[src/rtl/fcd_timer_bank.sv]
// Multi-channel countdown timer bank: per-channel load/countdown/expiry with optional periodic reload.
// Build with FCD_AUTORELOAD_EN defined to enable the reload register and the reload port.
module fcd_timer_ch #(
    parameter int WIDTH = 5
) (
    input  logic             clk,
    input  logic             reset,
    input  logic             dset,
    input  logic [WIDTH-1:0] dread_data,
    input  logic             enable,
    input  logic             reload,
    output logic [WIDTH-1:0] count,
    output logic             finished,
    output logic             zero,
    output logic             expire
);
    typedef enum logic [1:0] {IDLE, RUN, DONE} state_t;

    state_t           state, state_nxt;
    logic [WIDTH-1:0] count_nxt;
    logic             expire_nxt;
    logic             reload_hit;

`ifdef FCD_AUTORELOAD_EN
    logic [WIDTH-1:0] reload_val, reload_val_nxt;

    assign reload_hit = reload && (reload_val != '0);
`else
    logic unused_reload;

    assign unused_reload = reload;
    assign reload_hit    = 1'b0;
`endif

    always_ff @(posedge clk) begin
        if (reset) begin
            state  <= IDLE;
            count  <= '0;
            expire <= 1'b0;
`ifdef FCD_AUTORELOAD_EN
            reload_val <= '0;
`endif
        end else begin
            state  <= state_nxt;
            count  <= count_nxt;
            expire <= expire_nxt;
`ifdef FCD_AUTORELOAD_EN
            reload_val <= reload_val_nxt;
`endif
        end
    end

    // dset wins over enable in every state and never expires the channel
    always_comb begin
        state_nxt  = state;
        count_nxt  = count;
        expire_nxt = 1'b0;
`ifdef FCD_AUTORELOAD_EN
        reload_val_nxt = reload_val;
`endif
        if (dset) begin
            count_nxt = dread_data;
            state_nxt = (dread_data != '0) ? RUN : DONE;
`ifdef FCD_AUTORELOAD_EN
            reload_val_nxt = dread_data;
`endif
        end else begin
            case (state)
                RUN: begin
                    if (enable) begin
                        if (count == WIDTH'(1)) begin
                            expire_nxt = 1'b1;
                            if (reload_hit) begin
`ifdef FCD_AUTORELOAD_EN
                                count_nxt = reload_val;
`else
                                count_nxt = '0;
`endif
                            end else begin
                                count_nxt = '0;
                                state_nxt = DONE;
                            end
                        end else begin
                            count_nxt = count - WIDTH'(1);
                        end
                    end
                end
                default: ;
            endcase
        end
    end

    always_comb begin
        finished = (count <= WIDTH'(1));
        zero     = (count == '0);
    end
endmodule

module fcd_timer_bank #(
    parameter int WIDTH    = 5,
    parameter int CHANNELS = 4
) (
    input  logic                      clk,
    input  logic                      reset,
    input  logic [CHANNELS-1:0]       dset,
    input  logic [WIDTH-1:0]          dread_data,
    input  logic [CHANNELS-1:0]       enable,
    input  logic [CHANNELS-1:0]       reload,
    output logic [CHANNELS*WIDTH-1:0] count,
    output logic [CHANNELS-1:0]       finished,
    output logic [CHANNELS-1:0]       zero,
    output logic [CHANNELS-1:0]       expire,
    output logic                      any_expire
);
    for (genvar i = 0; i < CHANNELS; i++) begin : g_ch
        fcd_timer_ch #(.WIDTH(WIDTH)) u_ch (
            .clk        (clk),
            .reset      (reset),
            .dset       (dset[i]),
            .dread_data (dread_data),
            .enable     (enable[i]),
            .reload     (reload[i]),
            .count      (count[i*WIDTH +: WIDTH]),
            .finished   (finished[i]),
            .zero       (zero[i]),
            .expire     (expire[i])
        );
    end

    assign any_expire = |expire;
endmodule

[config.mk]
export PLATFORM = ihp-sg13g2
export DESIGN_NAME = fcd_timer_bank
export DESIGN_NICKNAME = d
export VERILOG_FILES = /design/src/rtl/fcd_timer_bank.sv
export SDC_FILE = /design/constraint.sdc
export NUM_CORES = 1
export LEC_CHECK = 0
export BUFFER_PORTS_ARGS = -buffer_cell sg13g2_buf_2
export CORE_UTILIZATION = 30
export DETAILED_ROUTE_END_ITERATION = 12
export GPL_TIMING_DRIVEN = 0
export HOLD_SLACK_MARGIN = 0.06
export PLACE_DENSITY_LB_ADDON = 0.15
export SYNTH_ARGS = -nofsm -noshare
export SYNTH_HDL_FRONTEND = slang
export SYNTH_SLANG_ARGS = --single-unit
[constraint.sdc]
create_clock -name clk -period 1.75 [get_ports clk]
set_input_delay 0.525 -clock clk [delete_from_list [all_inputs] [get_ports clk]]
set_output_delay 0.525 -clock clk [all_outputs]
set_load 0.005 [all_outputs]
Yosys cells after proc, flatten, opt, wreduce, memory -nomap -nowiden
Index checks and enable logic that the tools add are counted.
{"block": "totals", "ff_bits": 32}
{"block": "op_classes", "add_sub_neg": 4, "order_cmp": 4, "n_eq_ne": 8, "muxes": 37, "bitwise": 8, "n_reduce_logical": 30}
{"op": "5-bit two-way mux", "n": 16}
{"op": "2-bit two-way mux", "n": 17}
{"op": "2-bit nonzero test", "n": 12}
{"op": "5-bit by 1-bit == test with 1-bit output, second input constant", "n": 4}
{"op": "5-bit by 1-bit less-or-equal comparator with 1-bit output, second input constant", "n": 4}
{"op": "5-bit zero test", "n": 4}
{"op": "4-bit OR reduction", "n": 5}
{"op": "5-bit by 1-bit subtractor with 5-bit output, second input constant", "n": 4}
{"op": "3-bit AND reduction", "n": 4}
{"op": "2-bit by 1-bit == test with 1-bit output, second input constant", "n": 4}
{"op": "1-bit inverter", "n": 8}
{"op": "2-bit AND reduction", "n": 4}
{"op": "5-bit nonzero test", "n": 1}
{"op": "1-bit two-way mux", "n": 4}

Depth between registers and ports, before layout
{"block": "logic_depth", "word_depth": 5, "ltp_mapped": 5, "mapped_depth_nobuf": 4}

Hierarchy
A second synthesis with hierarchy kept.
{"block": "unflattened", "cells_unflattened": 181, "area_unflattened_um2": 3120.8}
{"module": "fcd_timer_ch", "n_inst": 4, "cells_each": 45, "area_per_inst_um2": 776.6, "seq_area_each_um2": 391.9}
{"module": "fcd_timer_bank", "n_inst": 1, "cells_each": 1, "area_per_inst_um2": 14.5, "seq_area_each_um2": 0.0}

Least setup slack after synthesis
No wires, ideal clock.
{"block": "synth_timing", "path_type": "in2reg", "startpoint": "input port enable[0]", "endpoint": "register g_ch[0].u_ch.count[3]", "t_arrival_ns": 1.028, "required_ns": 1.622, "path_slack_ns": 0.594, "stages": 4, "n_path_buf": 0, "path_cell_list": "nand3b_1 > nor3_1 > xnor2_1 > a21oi_1"}
{"block": "synth_between", "elab_chain_cells": 2}
{"item": "start, declared", "line": "107", "source": "input logic [CHANNELS-1:0] enable,"}
{"item": "2-bit nonzero test (no source line)"}
{"item": "2-bit AND reduction (no source line)"}
{"item": "end signal, assigned", "line": "45", "source": "count <= count_nxt;"}
{"item": "end, declared", "line": "12", "source": "output logic [WIDTH-1:0] count,"}
Every way passes these cells.
A chain may end at the register's enable or synchronous reset.

Worst setup path after layout
{"block": "layout_timing", "startpoint": "register g_ch[2].u_ch.count[1]", "endpoint": "output port zero[2]"}
{"block": "layout_between", "elab_chain_cells": 1}
{"item": "start, declared", "line": "12"}
{"item": "start signal, assigned", "line": "45"}
{"item": "5-bit zero test", "line": "95", "source": "zero = (count == '0);"}
{"item": "end, declared", "line": "111", "source": "output logic [CHANNELS-1:0] zero,"}
Every way passes these cells.

==> flow_summary_export.csv <==
group,metric,value,unit
route,detail_route.vias_per_cell,5.31,
timing,period_minus_slack,1.47,ns
critical_path,critPathLaunchType,"register",
floorplan,dieArea,18900,um2
critical_path,reg2regPathDepth,3,
clock_tree,cts_hold_buf,0,
critical_path,cp-end-kind,"output pin",
route,dr.pass1.iters,4,
finish,seq_area,1570,um2
clock_tree,clockBufferDepth,2,
logic_synthesis,syn_inst,187,
clock_tree,numCtsBuffers,9,
hold_path,hold_path_class,"register to register",
timing,drv_fanout,0,
floorplan,tapcell.inserted,0,
finish,fillers,661,
finish,mostFrequentLayoutCell,"buf_2",
finish,drive_gt1_share,24.3,%
route,num_vias,1488,
floorplan,fp.dieW,137,um
clock_tree,clk_latency,0.22,ns
finish,diodes,0,
placement,gp_congestion,0.508,
route,drtIter0Drc,49,
finish,nets,301,
logic_synthesis,synth_top_cell_by_area,"dfrbpq_1",
placement,io_buffers,46,
clock_tree,ctsRootBufferMaster,"buf_4",
power_and_ir_drop,power.leakage,388,nW
clock_tree,cts_htree_levels,3,
floorplan,pin_count,52,
run_status,status,"finished, final reports clean",
logic_synthesis,synthDistinctLibCells,26,
timing,hold_viol_final,0,
logic_synthesis,yosysSeqAreaShare,49.9,%
route,wl_per_cell,23.6,um
placement,dp.cells,271,
timing,setup_viol,0,
hold_path,hp-start,"g_ch[2].u_ch.state[0]",
route,totalWireLength,6.62,mm
logic_synthesis,netlist_area,3140,um2
timing,fin_skew,0.00244,ns
global_routing,metal2_usage,11.4,%
clock_tree,clkSinkCount,32,
timing,drv_slew,0,
critical_path,r2r-start,"g_ch[2].u_ch.count[1]",
floorplan,core_area,10000,um2
logic_synthesis,synth.avg_cell_area,16.8,um2
global_routing,grt_util_metal3,9.00,%
route,metal2Wirelength,3.32,mm
global_routing,busiest_layer,"Metal2",
floorplan,chipHeight,137,um
timing,hold_ws,0.308,ns
clock_tree,post_cts_resized,0,
critical_path,cp_max_fo,5,
logic_synthesis,synth_warnings,1,
placement,post-place-ws,0.234,ns
clock_tree,cts_setup_buffers,0,
global_routing,gr-total-overflow,0,
power_and_ir_drop,vdd_drop_max,3200,uV
logic_synthesis,synth_area_leaders,"dfrbpq_1 (50%), a21oi_1 (6.1%), xnor2_1 (6.0%), o21ai_1 (5.2%), nor4_2 (4.8%)",
global_routing,grt_pass1_vias,1589,
logic_synthesis,synth_top_area_share,49.9,%
critical_path,arrival,0.95,ns
finish,syn2layout_area_growth,26.2,%
run,maxCapViolations,0,
route,drc,0,
critical_path,regToRegSetupSlack,0.76,ns
route,metal3_wirelength,3.26,mm
power_and_ir_drop,power.density,409,nW/um2
logic_synthesis,ys_seq_elements,32,
timing,max_freq,680,MHz
timing,rsz0062_at_grt,"no",
global_routing,grt_pass1_wl,10.3,mm
timing,worstMarginPinSlew,0.260,ns
finish,final_cells,280,
critical_path,critPathRequiredTime,1.22,ns
route,wl_metal4,35,um
floorplan,start_util,31.4,%
hold_path,holdPathEnd,"g_ch[2].u_ch.state[0]",
clock_tree,cts_tree,"built",
critical_path,critPathKind,"register to output pin",
timing,fin_tns_setup,0,ns
global_routing,antenna_found_initial,0,
floorplan,std_cell_rows,26,
critical_path,worst_r2r_endpoint,"g_ch[2].u_ch.state[1]",
timing,timing.final.crit_share,84.1,%
finish,multi_input_area,1400,um2
route,drtAntennaViolNets,0,
hold_path,hold_path_depth,2,
global_routing,globalRoutemetal4Util,0,%
timing,setup_ws,0.279,ns
global_routing,grt_max_degree,9,
timing,slew_headroom,89.6,%
clock_tree,clk_pin_slew_worst_paths,0.04,ns
finish,final_cell_mix,"buf_2 (49), dfrbpq_1 (32), tiehi (32)",
global_routing,grt_usage,5.04,%
placement,dp_hpwl,5.01,mm
## cells in the mapped netlist
cell type and number:
dfrbpq_1 32, a21oi_1 21, o21ai_1 18, buf_1 13, xnor2_1 13, nor2b_1 12
nand2_1 11, inv_1 9, nor2_1 9, nor3_1 7, nor4_2 7, a221oi_1 5
nand3b_1 4, a22oi_1 3, buf_2 3, nand4_1 3, nor3_2 3, or2_1 3
a21o_1 2, nor4_1 2, or4_1 2, nand2b_1 1, nand3_1 1, or3_1 1
tiehi 1, xor2_1 1
## logic make-up after synthesis
kind of cell           Yosys count  synth area share, %
AND/OR/NAND/NOR                 66                 22.6
buffers and inverters           25                 5.42
AO/OA/AOI/OAI                   49                 15.4
XOR/XNOR                        14                 6.46
other                            1                0.231
flip-flops                      32                 49.9
## registers in the layout, summed over array words and instances, names as in the netlist
name and flops:
g_ch.u_ch.count 20, g_ch.u_ch.state 8, g_ch.u_ch.expire 4
## cell type report
cell class / count / area share, %
multi-input cells: 129 / 35.3
flip-flops and latches: 32 / 39.5
tie cells: 32 / 5.85
repair buffers: 53 / 11.8
clock buffers: 9 / 3.29
inverters: 9 / 1.23
plain buffers: 16 / 3.06
## per-layer routing
metal   up-vias  share of wire, %
Metal1      836                 -
Metal2      644                50
Metal3        8                49
Metal4        0              0.53
Metal5        -                 0
## power by group
group          internal (mW)  switching (mW)
clock network          0.188           0.173
logic                 0.0949          0.0965
registers               1.04          0.0343
total                   1.32           0.303
## worst max-delay path, cell delays in order (launching register included)
cell and delay [ns]:
dfrbpq_1 0.24, or4_1 0.28, nor2_1 0.07, buf_1 0.07, buf_2 0.07
## metrics by stage
step	instance area, um2	utilization (%)	total power, mW
final	3970	39.7	1.62
after CTS	3970	39.7	1.64
after global routing	3970	39.7	1.70
after detailed placement	3840	38.4	1.27
after global placement	3790	37.9	1.27
after floorplan	3370	-	1.18
## how the worst max path moves through the flow
stage | startpoint | to | slack, ns | cells past startpoint
finish | g_ch[2].u_ch.count[1] | zero[2] | 0.28 | 4
global route | g_ch[1].u_ch.count[1] | zero[1] | 0.18 | 4
CTS | g_ch[1].u_ch.count[1] | zero[1] | 0.25 | 4
detailed placement | reset | g_ch[2].u_ch.count[3] | 0.23 | 7
global placement | dread_data[0] | g_ch[1].u_ch.state[1] | 0.33 | 4
floorplan | enable[0] | g_ch[0].u_ch.count[3] | 0.59 | 4
No activity file was read; power rests on OpenSTA's default activity.
